$ cat src/rtl/adder_bist.sv
// adder_bist: exhaustive self-test sweep of a 4-bit ripple-carry adder (512 {A,B,C0} vectors).
// Build option ADDER_BIST_STOP_ON_FAIL_EN ends the sweep at the first mismatching vector.
module adder_bist #(
    parameter int SETTLE_CYCLES = 3
) (
    input  logic       clk,
    input  logic       rst,
    input  logic       start,
    input  logic [3:0] S,
    input  logic       C4,
    output logic [3:0] A,
    output logic [3:0] B,
    output logic       C0,
    output logic       busy,
    output logic       done,
    output logic       pass,
    output logic [9:0] err_count,
    output logic       fail_valid,
    output logic [8:0] fail_vec
);

    // state  | meaning
    // IDLE   | waiting for start, outputs at reset values
    // SETTLE | vector driven, down-counter waits for the ripple to resolve
    // CHECK  | single compare of {C4,S} against golden sum
    // DONE   | results held; start begins a new sweep
    typedef enum logic [1:0] {
        ST_IDLE,
        ST_SETTLE,
        ST_CHECK,
        ST_DONE
    } state_t;

    localparam logic [3:0] SETTLE_LOAD = 4'(SETTLE_CYCLES - 1);

    state_t     r_state;
    logic [8:0] r_vec;
    logic [3:0] r_cnt;
    logic [9:0] r_err_count;
    logic       r_fail_valid;
    logic [8:0] r_fail_vec;
    logic       r_busy;
    logic       r_done;
    logic       r_pass;

    logic [4:0] w_golden;
    logic       w_mismatch;
    logic [9:0] w_err_next;
    logic       w_last;

    assign w_golden   = {1'b0, r_vec[8:5]} + {1'b0, r_vec[4:1]} + {4'b0, r_vec[0]};
    assign w_mismatch = ({C4, S} != w_golden);
    assign w_err_next = r_err_count + {9'b0, w_mismatch};

`ifdef ADDER_BIST_STOP_ON_FAIL_EN
    assign w_last = w_mismatch || (r_vec == 9'h1FF);
`else
    assign w_last = (r_vec == 9'h1FF);
`endif

    always_ff @(posedge clk) begin
        if (rst) begin
            r_state      <= ST_IDLE;
            r_vec        <= 9'd0;
            r_cnt        <= 4'd0;
            r_err_count  <= 10'd0;
            r_fail_valid <= 1'b0;
            r_fail_vec   <= 9'd0;
            r_busy       <= 1'b0;
            r_done       <= 1'b0;
            r_pass       <= 1'b0;
        end else begin
            case (r_state)
                ST_IDLE, ST_DONE: begin
                    if (start) begin
                        r_vec        <= 9'd0;
                        r_cnt        <= SETTLE_LOAD;
                        r_err_count  <= 10'd0;
                        r_fail_valid <= 1'b0;
                        r_fail_vec   <= 9'd0;
                        r_busy       <= 1'b1;
                        r_done       <= 1'b0;
                        r_pass       <= 1'b0;
                        r_state      <= ST_SETTLE;
                    end
                end
                ST_SETTLE: begin
                    if (r_cnt == 4'd0) begin
                        r_state <= ST_CHECK;
                    end else begin
                        r_cnt <= r_cnt - 4'd1;
                    end
                end
                ST_CHECK: begin
                    r_err_count <= w_err_next;
                    if (w_mismatch && !r_fail_valid) begin
                        r_fail_vec   <= r_vec;
                        r_fail_valid <= 1'b1;
                    end
                    if (w_last) begin
                        r_busy  <= 1'b0;
                        r_done  <= 1'b1;
                        r_pass  <= (w_err_next == 10'd0);
                        r_state <= ST_DONE;
                    end else begin
                        r_vec   <= r_vec + 9'd1;
                        r_cnt   <= SETTLE_LOAD;
                        r_state <= ST_SETTLE;
                    end
                end
                default: r_state <= ST_IDLE;
            endcase
        end
    end

    assign A          = r_vec[8:5];
    assign B          = r_vec[4:1];
    assign C0         = r_vec[0];
    assign busy       = r_busy;
    assign done       = r_done;
    assign pass       = r_pass;
    assign err_count  = r_err_count;
    assign fail_valid = r_fail_valid;
    assign fail_vec   = r_fail_vec;

endmodule

$ cat config.mk
export PLATFORM = ihp-sg13g2
export DESIGN_NAME = adder_bist
export DESIGN_NICKNAME = d
export VERILOG_FILES = /design/src/rtl/adder_bist.sv
export SDC_FILE = /design/constraint.sdc
export NUM_CORES = 1
export LEC_CHECK = 0
export ABC_AREA = 1
export BUFFER_PORTS_ARGS = -buffer_cell sg13g2_buf_2
export CAP_MARGIN = 20
export CORE_MARGIN = 22
export CORE_UTILIZATION = 38
export DETAILED_ROUTE_END_ITERATION = 12
export GPL_TIMING_DRIVEN = 0
export PLACE_DENSITY_LB_ADDON = 0.3
export SYNTH_ARGS = -nofsm -noshare
export SYNTH_HDL_FRONTEND = slang
export SYNTH_SLANG_ARGS = --single-unit
$ cat constraint.sdc
create_clock -name clk -period 1.9 [get_ports clk]
set_input_delay 0.285 -clock clk [delete_from_list [all_inputs] [get_ports clk]]
set_output_delay 0.285 -clock clk [all_outputs]
set_load 0.01 [all_outputs]
Word-level counts from Yosys, hierarchy flattened
Index checks and enable logic that the tools add are counted.
{"block": "classes", "div_mod_pow": 0, "n_lt_le_gt_ge": 0, "n_reduce_logical": 13, "n_mul": 0, "addsub": 5, "n_mux": 25, "n_bitwise": 0, "n_shift": 0, "eq_ne": 11}
{"cell": "one-hot mux 9 bit (2 select lines)", "count": 2}
{"cell": "2-to-1 mux 9 bit", "count": 3}
{"cell": "one-hot mux 10 bit (2 select lines)", "count": 1}
{"cell": "2-to-1 mux 4 bit", "count": 3}
{"cell": "!= test 2 bit (second input constant)", "count": 6}
{"cell": "one-hot mux 4 bit (3 select lines)", "count": 1}
{"cell": "AND reduction 3 bit", "count": 4}
{"cell": "adder 10 x 1 -> 10 bit", "count": 1}
{"cell": "zero test 10 bit", "count": 1}
{"cell": "2-to-1 mux 10 bit", "count": 1}
{"cell": "adder 9 x 1 -> 9 bit (second input constant)", "count": 1}
{"cell": "equality test 9 bit (second input constant)", "count": 1}
{"cell": "one-hot mux 1 bit (2 select lines)", "count": 4}
{"cell": "2-to-1 mux 1 bit", "count": 6}
{"cell": "2-to-1 mux 2 bit", "count": 3}
{"cell": "one-hot mux 2 bit (3 select lines)", "count": 1}
{"cell": "adder 4 x 4 -> 5 bit", "count": 1}
{"cell": "adder 5 x 1 -> 5 bit", "count": 1}
{"cell": "!= test 5 bit", "count": 1}
{"cell": "equality test 2 bit (second input constant)", "count": 2}
{"cell": "zero test 4 bit", "count": 1}
{"cell": "AND reduction 2 bit", "count": 2}
{"cell": "subtractor 4 x 1 -> 4 bit (second input constant)", "count": 1}
{"cell": "equality test 2 x 1 -> 1 bit (second input constant)", "count": 1}
{"cell": "other kinds (5)", "count": 5}
{"block": "totals", "output_inout_bits": 32, "latch_bits": 0, "memories": 0, "romBits": 0, "ramBits": 0, "register_bits": 38}

Logic depth before layout (Yosys ltp)
Gate-level depths: netlist of the first run.
{"block": "depth", "word_depth": 7, "depth_mapped": 22, "ltp_nobuf": 22}

Worst setup path after synthesis of the first run
OpenSTA, ideal clock, no wires.
{"block": "synth_path", "kind": "register to register", "startpoint": "register r_vec[1]", "endpoint": "register r_err_count[9], in the netlist err_count[9]", "path_stages_with_launch": 17, "path_buffers": 0, "slack_ns": 0.152, "required_ns": 1.774, "t_arrival_ns": 1.622, "setup_time_ns": 0.126, "cell_sequence": "dfrbpq_1 -> nor2_2 -> o21ai_1 -> nand2_2 -> nand2_2 -> nand2_2 -> nand3_1 -> nand3_1 -> nand2_1 -> nor2_2 -> nor3_2 -> nand4_1 -> nor3_2 -> nand3_1 -> nand2_2 -> nand3_1 -> a21oi_1"}
{"block": "synth_via", "elab_chain_cells": 5}
{"item": "start: declaration", "line": "37", "rtl": "logic [8:0] r_vec;"}
{"item": "start signal: assignment", "line": "106", "rtl": "r_vec <= r_vec + 9'd1;"}
{"item": "adder 4 x 4 -> 5 bit", "line": "51", "rtl": "assign w_golden = {1'b0, r_vec[8:5]} + {1'b0, r_vec[4:1]} + {4'b0, r_vec[0]};"}
{"item": "adder 5 x 1 -> 5 bit", "line": "51"}
{"item": "!= test 5 bit", "line": "52", "rtl": "assign w_mismatch = ({C4, S} != w_golden);"}
{"item": "adder 10 x 1 -> 10 bit", "line": "53", "rtl": "assign w_err_next = r_err_count + {9'b0, w_mismatch};"}
{"item": "one-hot mux 10 bit (2 select lines)", "line": "73", "rtl": "case (r_state)"}
{"item": "end signal: assignment", "line": "95", "rtl": "r_err_count <= w_err_next;"}
{"item": "end: declaration", "line": "39", "rtl": "logic [9:0] r_err_count;"}
Every way passes these cells.
A chain may end at the register's enable or synchronous reset.

Worst setup path in the final report of the first run
{"block": "layout_path", "startpoint": "register r_vec[5]", "endpoint": "register r_err_count[8], in the netlist err_count[8]"}
Same word-level chain as after synthesis.

==> impl_metrics.csv, run 1 <==
group,metric,value,unit
placed_design,place.gp.congestion,0.481,
clock_tree,cts_root_buf,"buf_4",
pwr,internal_power,1.34,mW
timing,drv_fanout,0,
clock_tree,clk_latency,230,ps
route,drc,0,
timing,finalHoldWorstSlack,296,ps
timing,slew_headroom,0.928,
timing,period_needed,1880,ps
critical_path,reg2reg_slack,20,ps
floorplan,rows,26,
timing,setup-violations-final,0,
timing,slew_violations,0,
pwr,p_leak,324,nW
global_route,top_usage_layer,"Metal2",
synth,syn_area_per_cell,14.1,um^2
clock_tree,cts_buffer_depth,2,
critical_path,timing.rr.start,"r_vec[5]$_SDFFE_PP0P_",
critical_path,cp-start-kind,"register",
global_route,grt_antenna_before_repair,0,
route,drt_iter0_markers,90,
pwr,p_clk_frac,0.218,
global_route,grt_start_max_net_pins,9,
global_route,track_usage,0.0513,
timing,final.setup_skew,6.60,ps
placed_design,dp_hpwl,5640,um
floorplan,die_h,144,um
floorplan,fp.dieW,144,um
pwr,max-vdd-ir-drop,0.00436,V
hold_path,holdPathStages,2,
clock_tree,cts.sinks,38,
clock_tree,cts_tree,"built",
layout,final_layout_size_suffix_gt1_frac,0.202,
layout,nFillCells,620,
route,num_vias,1908,
critical_path,cp-end-kind,"register",
pwr,combinationalPowerShare,0.094,
synth,netlist.area_leader.share,0.495,
layout,stdcell_area,4740,um^2
pwr,p_sw_frac,0.181,
route,wl,7330,um
synth,synth_comb_area_leader,"simple AND/OR/NAND/NOR gates",
synth,synth-compound-area-share,0.103,
pwr,seqPwrFrac,0.687,
floorplan,io_pins,40,
global_route,grt_pass1_wl,11400,um
floorplan,core_area,9770,um^2
timing,rsz0062_at_grt,"true",
critical_path,crit_fanout,4,
critical_path,crit_required,2010,ps
layout,nNetsFinal,384,
hold_path,worstHoldEndpoint,"r_cnt[3]$_SDFFE_PP0P_",
route,vias_per_cell,5.07,
hold_path,hold_class,"reg -> reg",
critical_path,crit_type,"reg -> reg",
synth,synth_simple_gate_area_frac,0.287,
timing,min_period_over_period,0.988,
clock_tree,cts_made_buffers,9,
route,firstDrtPassIters,4,
pwr,powerDensity,344,nW/um^2
synth,synthMuxAreaShare,0,
route,ant_nets,0,
synth,synth_cell_types,22,
synth,synth_top_area_cell,"dfrbpq_1",
layout,n_antenna_cell,0,
floorplan,die_area,20600,um^2
layout,final_cells,376,
clock_tree,cts.clk_slew.worst_paths,40,ps
global_route,metal4_usage,0,
critical_path,critPathArrivalTime,1990,ps
timing,layout_setup_ws,22.7,ps
synth,syn_inst,266,
global_route,grt_use_metal3,0.0779,
placed_design,dp_slack,-169,ps
global_route,grt.overflow.total,0,
route,post_drt_wl_per_cell,19.5,um
global_route,metal2_usage,0.134,
placed_design,placed_cell_area,4440,um^2
synth,synth-xor-area-share,0.0540,
placed_design,dpl.cell_count,349,
job,max-cap-violations,0,
floorplan,tap_cells,0,
layout,area_growth,26.1,%
global_route,grt_pass1_vias,1931,
synth,synth_area_leaders,"dfrbpq_1 49%, nand2_1 10%, nor2_1 7.5%",
pwr,power_switching,0.295,mW
synth,yosysWarnings,1,
timing,hold_violations,0,
synth,synth.ff_latch_count,38,
critical_path,ff2ff_path_depth,18,
placed_design,port_buffers,39,
floorplan,initial_utilization,0.385,
clock_tree,ctsHtreeMaxLevel,3,
synth,yosysSeqAreaShare,0.495,
synth,synth_area,3760,um^2
timing,worstMarginPinSlew,179,ps
critical_path,timing.rr.end,"err_count[8]$_SDFFE_PP0P_",
hold_path,min-delay-start,"r_cnt[3]$_SDFFE_PP0P_",
timing,max_freq,0.533,GHz
status,outcome,"finished, final reports clean",
final cells by class:
type | instances | area, um^2 | share of cell area
tie | 38 | 276 | 0.0581
sequential | 38 | 1870 | 0.394
timing repair buffer | 62 | 524 | 0.111
inverter | 34 | 189 | 0.0398
multi-input combinational | 188 | 1710 | 0.359
clock buffer | 9 | 131 | 0.0275
buffer | 5 | 38.1 | 0.00803
clock inverter | 2 | 10.9 | 0.00229
cells in the mapped netlist:
master     n
xnor2_1   10
a21o_1     1
dfrbpq_1  38
nor2_1    39
tiehi      1
buf_2      1
inv_1     33
a22oi_1   11
o21ai_1    5
nand2_2    4
xor2_1     4
nor3_1    10
nand2_1   52
nor2_2     2
nand4_1    2
buf_1      4
nor3_2     2
nor2b_1    4
nand2b_1   5
a21oi_1   23
nand3_1   14
inv_2      1
through the flow:
stage	power [mW]	util	TNS (ps)
3_5_place_dp	1.28	0.454	-491
5_1_grt	1.70	0.486	-329
2_1_floorplan	1.23	-	0
4_1_cts	1.64	0.477	0
6_report	1.63	0.486	0
3_3_place_gp	1.27	0.449	-367
power groups by stage:
stage | sequential (mW) | clock (mW) | combinational [mW]
CTS | 1.12 | 0.371 | 0.152
global route | 1.12 | 0.396 | 0.178
global placement | 1.13 | 0 | 0.138
detailed placement | 1.13 | 0 | 0.148
floorplan | 1.13 | 0 | 0.0979
finish | 1.12 | 0.356 | 0.154
metal layers:
layer	share of wire	vias up	wire length, um
Metal4	0.0097	0	71
Metal3	0.42	20	3080
Metal1	-	1068	-
Metal5	0	-	0
Metal2	0.57	820	4170
worst max-delay path: stages (launching register included):
cell and delay [ps]:
dfrbpq_2 210, nand2_1 80, o21ai_1 50, buf_2 110, nand2_2 60, nand2_2 40
nand2_2 70, nand3_1 70, nand3_1 80, nand2_1 50, nor2_2 60, nor3_2 100
nand4_1 170, nor3_2 170, nand3_1 150, buf_1 110, buf_1 70, nand3_1 40
a21oi_1 60
worst max path at each step:
stage,to,from
5_1_grt,pass$_SDFFE_PP0P_,r_vec[1]$_SDFFE_PP0P_
2_1_floorplan,err_count[9]$_SDFFE_PP0P_,r_vec[1]$_SDFFE_PP0P_
6_report,err_count[8]$_SDFFE_PP0P_,r_vec[5]$_SDFFE_PP0P_
4_1_cts,err_count[9]$_SDFFE_PP0P_,r_vec[8]$_SDFFE_PP0P_
3_3_place_gp,err_count[9]$_SDFFE_PP0P_,r_vec[0]$_SDFFE_PP0P_
3_5_place_dp,err_count[9]$_SDFFE_PP0P_,r_vec[0]$_SDFFE_PP0P_
timing repair:
action                                  4_1_cts  5_1_grt
hold buffers                                  0        0
pin swaps                                     6       16
setup buffers                                 9        7
resized for setup                             5       11
endpoints found under the setup margin        4        6
registers in the layout (all words and copies together), names as in the netlist:
signal / cells
fail_vec: 9
err_count: 10
fail_valid: 1
done: 1
busy: 1
pass: 1
r_vec: 9
r_state: 2
r_cnt: 4
kinds of logic (layout without fill, tap and decap cells):
logic type / Yosys count / after routing
XOR/XNOR: 14 / 14
AO/OA/AOI/OAI: 40 / 40
other: 1 / 38
buffers and inverters: 39 / 112
AND/OR/NAND/NOR: 134 / 134
flip-flops: 38 / 38
cells in the final DEF, fill, tap and decap left out:
| master | n |
|---|---|
| nor3_2 | 2 |
| a21o_1 | 1 |
| nor2_1 | 34 |
| nor2_2 | 7 |
| o21ai_1 | 5 |
| tiehi | 38 |
| nand2b_1 | 5 |
| dfrbpq_1 | 33 |
| buf_1 | 25 |
| buf_4 | 9 |
| inv_1 | 34 |
| a22oi_1 | 11 |
| dfrbpq_2 | 5 |
| xnor2_1 | 10 |
| nand3_1 | 14 |
| nand4_1 | 2 |
| nand2_1 | 47 |
| a21oi_1 | 23 |
| nor2b_1 | 4 |
| buf_2 | 42 |
| xor2_1 | 4 |
| nor3_1 | 10 |
| nand2_2 | 9 |
| inv_2 | 2 |
(Power assumes the default switching activity.)
==> run 2, diff against run 1 <==
--- a/config.mk
+++ b/config.mk
@@ -5,7 +5,6 @@
 export SDC_FILE = /design/constraint.sdc
 export NUM_CORES = 1
 export LEC_CHECK = 0
-export ABC_AREA = 1
 export BUFFER_PORTS_ARGS = -buffer_cell sg13g2_buf_2
 export CAP_MARGIN = 20
 export CORE_MARGIN = 22
==> impl_metrics.csv, run 2 <==
group,metric,value,unit
status,outcome,"finished, final reports clean",
critical_path,cp-start-kind,"register",
placed_design,placed_cell_area,5020,um^2
pwr,p_clk_frac,0.216,
floorplan,io_pins,40,
pwr,max-vdd-ir-drop,0.00232,V
timing,slew_violations,0,
route,drc,0,
timing,period_needed,1760,ps
critical_path,cp_num_buf_inv,5,
critical_path,timing.rr.start,"r_vec[5]$_SDFFE_PP0P_",
synth,post-synth-top-count-cell,"dfrbpq_1",
clock_tree,cts_made_buffers,9,
critical_path,critPathArrivalTime,1870,ps
layout,largest_reg_flops,10,
route,firstDrtPassIters,5,
floorplan,fp.dieW,150,um
layout,area_growth,21.7,%
synth,synth_area,4300,um^2
hold_path,worstHoldEndpoint,"r_cnt[2]$_SDFFE_PP0P_",
route,post_drt_wl_per_cell,21.8,um
timing,final.setup_skew,3.41,ps
timing,slew_headroom,0.868,
synth,synth_area_leaders,"dfrbpq_1 43%, mux2_1 5.9%, nand2_1 4.7%",
clock_tree,cts.clk_slew.worst_paths,40,ps
synth,yosysWarnings,1,
global_route,grt_pass1_wl,13400,um
pwr,seqPwrFrac,0.670,
clock_tree,cts_hold_buf,0,
layout,n_antenna_cell,0,
placed_design,port_buffers,39,
critical_path,crit_family,"buffers and inverters",
hold_path,holdPathStages,3,
global_route,grt_pass1_vias,2186,
route,wl_metal3,3440,um
synth,netlist.area_leader.share,0.433,
layout,nNetsFinal,396,
critical_path,ff2ff_path_depth,12,
layout,final_common_cell,"buf_2",
floorplan,core_area,10800,um^2
critical_path,crit_fanout,8,
route,wl_metal2,4860,um
critical_path,worstPathCellList,"buf_8 -> buf_2 -> o21ai_1 -> buf_1 -> nand4_1 -> mux2_1 -> a21oi_2 -> nand2_2 -> nand3b_1 -> buf_4 -> buf_2 -> mux2_1",
timing,drv_fanout,0,
pwr,internal_power,1.37,mW
hold_path,min-delay-start,"rst",
pwr,p_sw_frac,0.180,
timing,worstMarginPinSlew,331,ps
pwr,power_switching,0.302,mW
timing,min_period_over_period,0.926,
synth,synth_flop_cell,"dfrbpq_1",
floorplan,die_area,22600,um^2
critical_path,cp-end-kind,"register",
global_route,grt.overflow.total,0,
synth,synth_top_area_cell,"dfrbpq_1",
layout,stdcell_area,5230,um^2
critical_path,crit_required,2010,ps
timing,setup-violations-final,0,
critical_path,slowest_delay,200,ps
critical_path,crit_type,"reg -> reg",
floorplan,tap_cells,0,
floorplan,initial_utilization,0.397,
synth,syn_inst,282,
global_route,grt_start_max_net_pins,9,
route,ant_nets,0,
synth,synth_cell_types,33,
timing,max_freq,0.569,GHz
clock_tree,cts_buffer_depth,2,
clock_tree,ctsHtreeMaxLevel,3,
clock_tree,cts.sinks,38,
critical_path,timing.rr.end,"fail_vec[7]$_SDFFE_PP0P_",
synth,yosysSeqAreaShare,0.433,
global_route,grt_antenna_before_repair,0,
placed_design,place.gp.congestion,0.467,
pwr,p_leak,364,nW
synth,synth_commonest_cells,"38 x dfrbpq_1, 28 x nand2_1, 23 x nor2_1",
route,vias_per_cell,5.59,
timing,setup_tns,0,ps
clock_tree,cts_root_buf,"buf_4",
timing,hold_violations,0,
route,wl,8470,um
route,drt_iter0_markers,137,
clock_tree,cts_tree,"built",
layout,layout_common_cells,"48 x buf_2, 38 x tiehi, 37 x dfrbpq_1",
hold_path,hold_class,"in -> reg",
critical_path,slowest_stage,"dfrbpq_1",
synth,synth.ff_latch_count,38,
route,num_vias,2170,
timing,rsz0062_at_grt,"false",
job,max-cap-violations,0,
pwr,powerDensity,320,nW/um^2
placed_design,dp_hpwl,6590,um
route,metal4WireLength,169,um
synth,syn_area_per_cell,15.2,um^2
global_route,track_usage,0.0542,
floorplan,die_h,150,um
layout,final_layout_size_suffix_gt1_frac,0.173,
floorplan,rows,27,
clock_tree,clk_latency,230,ps
critical_path,reg2reg_slack,140,ps
pwr,combinationalPowerShare,0.113,
## run 2: cell count changes in the layout (fill, tap and decap cells not counted), sizes merged, moves of 4 or more
cell,change
nand2,-27
inv,-22
and2,+21
nor2,-18
mux2,+14
o21ai,+12
buf,+7
nand4,+6
nor2b,+6
nor3,-4
## run 2: logic make-up (layout without fill, tap and decap cells)
logic type                after synthesis  in the layout  synth area share
and+or+nand+nor                       137            137             0.284
AOI/OAI and AO/OA                      51             51             0.118
DFF                                    38             38             0.433
buffers and inverters                  28             97            0.0544
muxes                                  15             15            0.0679
xor gates and xnor gates               12             12            0.0405
other                                   1             38           0.00169
## run 2: per-stage QoR
stage	cells	util	hold WS [ps]	worst slack, ps	total power, mW
6_report	388	0.483	270	141	1.67
5_1_grt	388	0.483	263	1.98	1.75
4_1_cts	386	0.481	268	9.97	1.69
3_5_place_dp	372	0.464	286	-229	1.32
3_3_place_gp	358	0.455	273	162	1.31
2_1_floorplan	319	-	267	373	1.27
## run 2: layout make-up
| cell class | count | area, um^2 |
|---|---|---|
| Clock inverter | 2 | 10.9 |
| Clock buffer | 9 | 131 |
| Fill cell | 693 | 5590 |
| Timing Repair Buffer | 58 | 510 |
| Multi-Input combinational cell | 215 | 2210 |
| Buffer | 16 | 169 |
| Tie cell | 38 | 276 |
| Inverter | 12 | 65.3 |
| Sequential cell | 38 | 1860 |
## run 2: power by group through the flow
stage	clock (mW)	combinational, mW	sequential (mW)
6_report	0.362	0.190	1.12
3_3_place_gp	0	0.175	1.13
2_1_floorplan	0	0.132	1.13
5_1_grt	0.413	0.210	1.12
3_5_place_dp	0	0.185	1.14
4_1_cts	0.377	0.189	1.12
## run 2: metal layers
metal,GRT usage,vias to the layer above,part of all wire
Metal5,0,-,0
Metal4,0.00104,0,0.020
Metal3,0.0797,33,0.41
Metal2,0.144,956,0.57
Metal1,-,1181,-
## run 2: worst max-delay path by stage
stage	start	to	slack [ps]	cells past startpoint
after detailed placement	r_vec[1]$_SDFFE_PP0P_	err_count[3]$_SDFFE_PP0P_	-230	11
final	r_vec[5]$_SDFFE_PP0P_	fail_vec[7]$_SDFFE_PP0P_	140	12
after global placement	r_vec[6]$_SDFFE_PP0P_	fail_vec[4]$_SDFFE_PP0P_	160	8
after CTS	r_vec[1]$_SDFFE_PP0P_	r_cnt[0]$_SDFFE_PP0P_	10	8
after global routing	r_vec[5]$_SDFFE_PP0P_	err_count[3]$_SDFFE_PP0P_	2	12
after floorplan	r_vec[1]$_SDFFE_PP0P_	err_count[4]$_SDFFE_PP0P_	370	9
## run 2: repair_timing
item / CTS / global route
gates resized for setup: 3 / 6
pin swaps: 2 / 7
setup endpoints to repair: 16 / 17
setup buffers: 3 / 2
## run 2: tightest hold or removal path: stages
cell	delay, ps
buf_2	60
buf_1	80
a21oi_1	40
==> run 3, diff against run 2 <==
--- a/config.mk
+++ b/config.mk
@@ -8,7 +8,7 @@
 export BUFFER_PORTS_ARGS = -buffer_cell sg13g2_buf_2
 export CAP_MARGIN = 20
 export CORE_MARGIN = 22
-export CORE_UTILIZATION = 38
+export CORE_UTILIZATION = 57
 export DETAILED_ROUTE_END_ITERATION = 12
 export GPL_TIMING_DRIVEN = 0
 export PLACE_DENSITY_LB_ADDON = 0.3
==> impl_metrics.csv, run 3 (same netlist as run 2, synthesis figures left out) <==
group,metric,value,unit
hold_path,holdPathStages,3,
pwr,powerDensity,317,nW/um^2
layout,n_antenna_cell,0,
layout,final_common_cell,"buf_2",
route,drt_iter0_markers,135,
timing,setup-violations-final,0,
clock_tree,cts_root_buf,"buf_4",
placed_design,dp_hpwl,6720,um
clock_tree,cts_made_buffers,9,
global_route,grt.overflow.total,0,
layout,nFillCells,357,
pwr,max-vdd-ir-drop,0.00260,V
placed_design,place.gp.congestion,0.498,
floorplan,fp.dieW,131,um
layout,stdcell_area,5280,um^2
global_route,grt_pass1_vias,2161,
pwr,internal_power,1.37,mW
clock_tree,ctsHtreeMaxLevel,3,
timing,drv_fanout,0,
hold_path,hold_class,"in -> reg",
timing,min_period_over_period,0.935,
status,outcome,"finished, final reports clean",
clock_tree,clk_latency,230,ps
floorplan,core_area,7190,um^2
route,post_drt_wl_per_cell,22.1,um
timing,hold_violations,0,
layout,largest_reg_flops,10,
timing,slew_headroom,0.842,
clock_tree,cts.clk_slew.worst_paths,40,ps
pwr,p_clk_frac,0.214,
critical_path,cp-start-kind,"register",
floorplan,rows,22,
floorplan,io_pins,40,
critical_path,critPathArrivalTime,1890,ps
route,num_vias,2221,
pwr,p_leak,145,nW
critical_path,crit_required,2010,ps
critical_path,cp-end-kind,"register",
route,ant_nets,0,
timing,max_freq,0.563,GHz
job,max-cap-violations,0,
route,firstDrtPassIters,4,
layout,final_layout_size_suffix_gt1_frac,0.171,
layout,nNetsFinal,400,
hold_path,min-delay-start,"rst",
timing,final.setup_skew,4.84,ps
timing,period_needed,1780,ps
critical_path,crit_fanout,8,
route,drc,0,
route,wl,8660,um
global_route,grt_start_max_net_pins,9,
pwr,seqPwrFrac,0.670,
layout,multi_input_area,2210,um^2
global_route,track_usage,0.0704,
floorplan,initial_utilization,0.598,
hold_path,worstHoldEndpoint,"r_cnt[1]$_SDFFE_PP0P_",
clock_tree,cts_tree,"built",
clock_tree,cts_hold_buf,0,
floorplan,die_area,17100,um^2
floorplan,die_h,131,um
layout,area_growth,22.8,%
clock_tree,cts.sinks,38,
timing,setup_tns,0,ps
pwr,combinationalPowerShare,0.116,
global_route,grt_antenna_before_repair,0,
timing,worstMarginPinSlew,396,ps
global_route,grt_pass1_wl,13600,um
timing,slew_violations,0,
pwr,finalPower,1.67,mW
floorplan,tap_cells,0,
layout,seq_area,1870,um^2
critical_path,timing.rr.end,"err_count[2]$_SDFFE_PP0P_",
placed_design,port_buffers,39,
placed_design,dp_slack,-237,ps
critical_path,ff2ff_path_depth,12,
critical_path,timing.rr.start,"r_vec[0]$_SDFFE_PP0P_",
pwr,p_sw_frac,0.179,
layout,layout_common_cells,"44 x buf_2, 38 x tiehi, 36 x dfrbpq_1",
timing,layout_setup_ws,123,ps
critical_path,crit_type,"reg -> reg",
placed_design,placed_cell_area,5020,um^2
route,vias_per_cell,5.67,
pwr,power_switching,0.300,mW
clock_tree,cts_buffer_depth,2,
critical_path,reg2reg_slack,120,ps
-- run 3: critical path: stages (launching register included) --
cell	delay (ps)
dfrbpq_1	200
buf_2	90
buf_2	130
o21ai_1	110
a22oi_1	190
or4_1	140
nand4_1	130
buf_4	120
a21oi_1	100
buf_4	120
buf_4	110
a21oi_1	80
mux2_1	140
-- run 3: area by class of cell --
cell class / instances / share of cell area
tie: 38 / 0.0522
buffer: 16 / 0.0320
multi-input combinational: 215 / 0.419
clock inverter: 2 / 0.00206
inverter: 12 / 0.0124
clock buffer: 9 / 0.0247
timing repair buffer: 62 / 0.105
sequential: 38 / 0.353
-- run 3: worst max-delay path by stage --
stage	startpoint	to	slack (ps)	cells after the start
3_5_place_dp	r_vec[1]$_SDFFE_PP0P_	fail_vec[3]$_SDFFE_PP0P_	-240	11
5_1_grt	r_vec[2]$_SDFFE_PP0P_	fail_vec[3]$_SDFFE_PP0P_	-1	11
3_3_place_gp	r_vec[6]$_SDFFE_PP0P_	fail_vec[4]$_SDFFE_PP0P_	150	8
6_report	r_vec[0]$_SDFFE_PP0P_	err_count[2]$_SDFFE_PP0P_	120	12
2_1_floorplan	r_vec[1]$_SDFFE_PP0P_	err_count[4]$_SDFFE_PP0P_	370	9
4_1_cts	r_vec[1]$_SDFFE_PP0P_	err_count[2]$_SDFFE_PP0P_	2	12
-- run 3: routing by layer --
metal,vias up,wire (um),global-route usage
Metal5,-,4,0
Metal3,99,3460,0.100
Metal4,2,467,0
Metal2,937,4730,0.193
Metal1,1183,-,-
-- run 3: stage by stage --
step           hold WS (ps)  instances   util
2_1_floorplan           267        319      -
3_3_place_gp            278        358  0.685
3_5_place_dp            291        372  0.699
4_1_cts                 268        387  0.726
5_1_grt                 260        392  0.735
6_report                271        392  0.735
-- run 3: what timing repair did --
action	4_1_cts	5_1_grt
resized for setup	3	9
setup endpoints to repair	16	14
pin swaps	4	8
setup buffers	4	5
gates cloned	0	0
-- run 3: power groups by stage --
stage | logic [mW] | registers, mW | clock network (mW)
2_1_floorplan | 0.132 | 1.13 | 0
3_3_place_gp | 0.173 | 1.13 | 0
4_1_cts | 0.189 | 1.12 | 0.365
6_report | 0.194 | 1.12 | 0.358
3_5_place_dp | 0.186 | 1.13 | 0
5_1_grt | 0.215 | 1.12 | 0.392
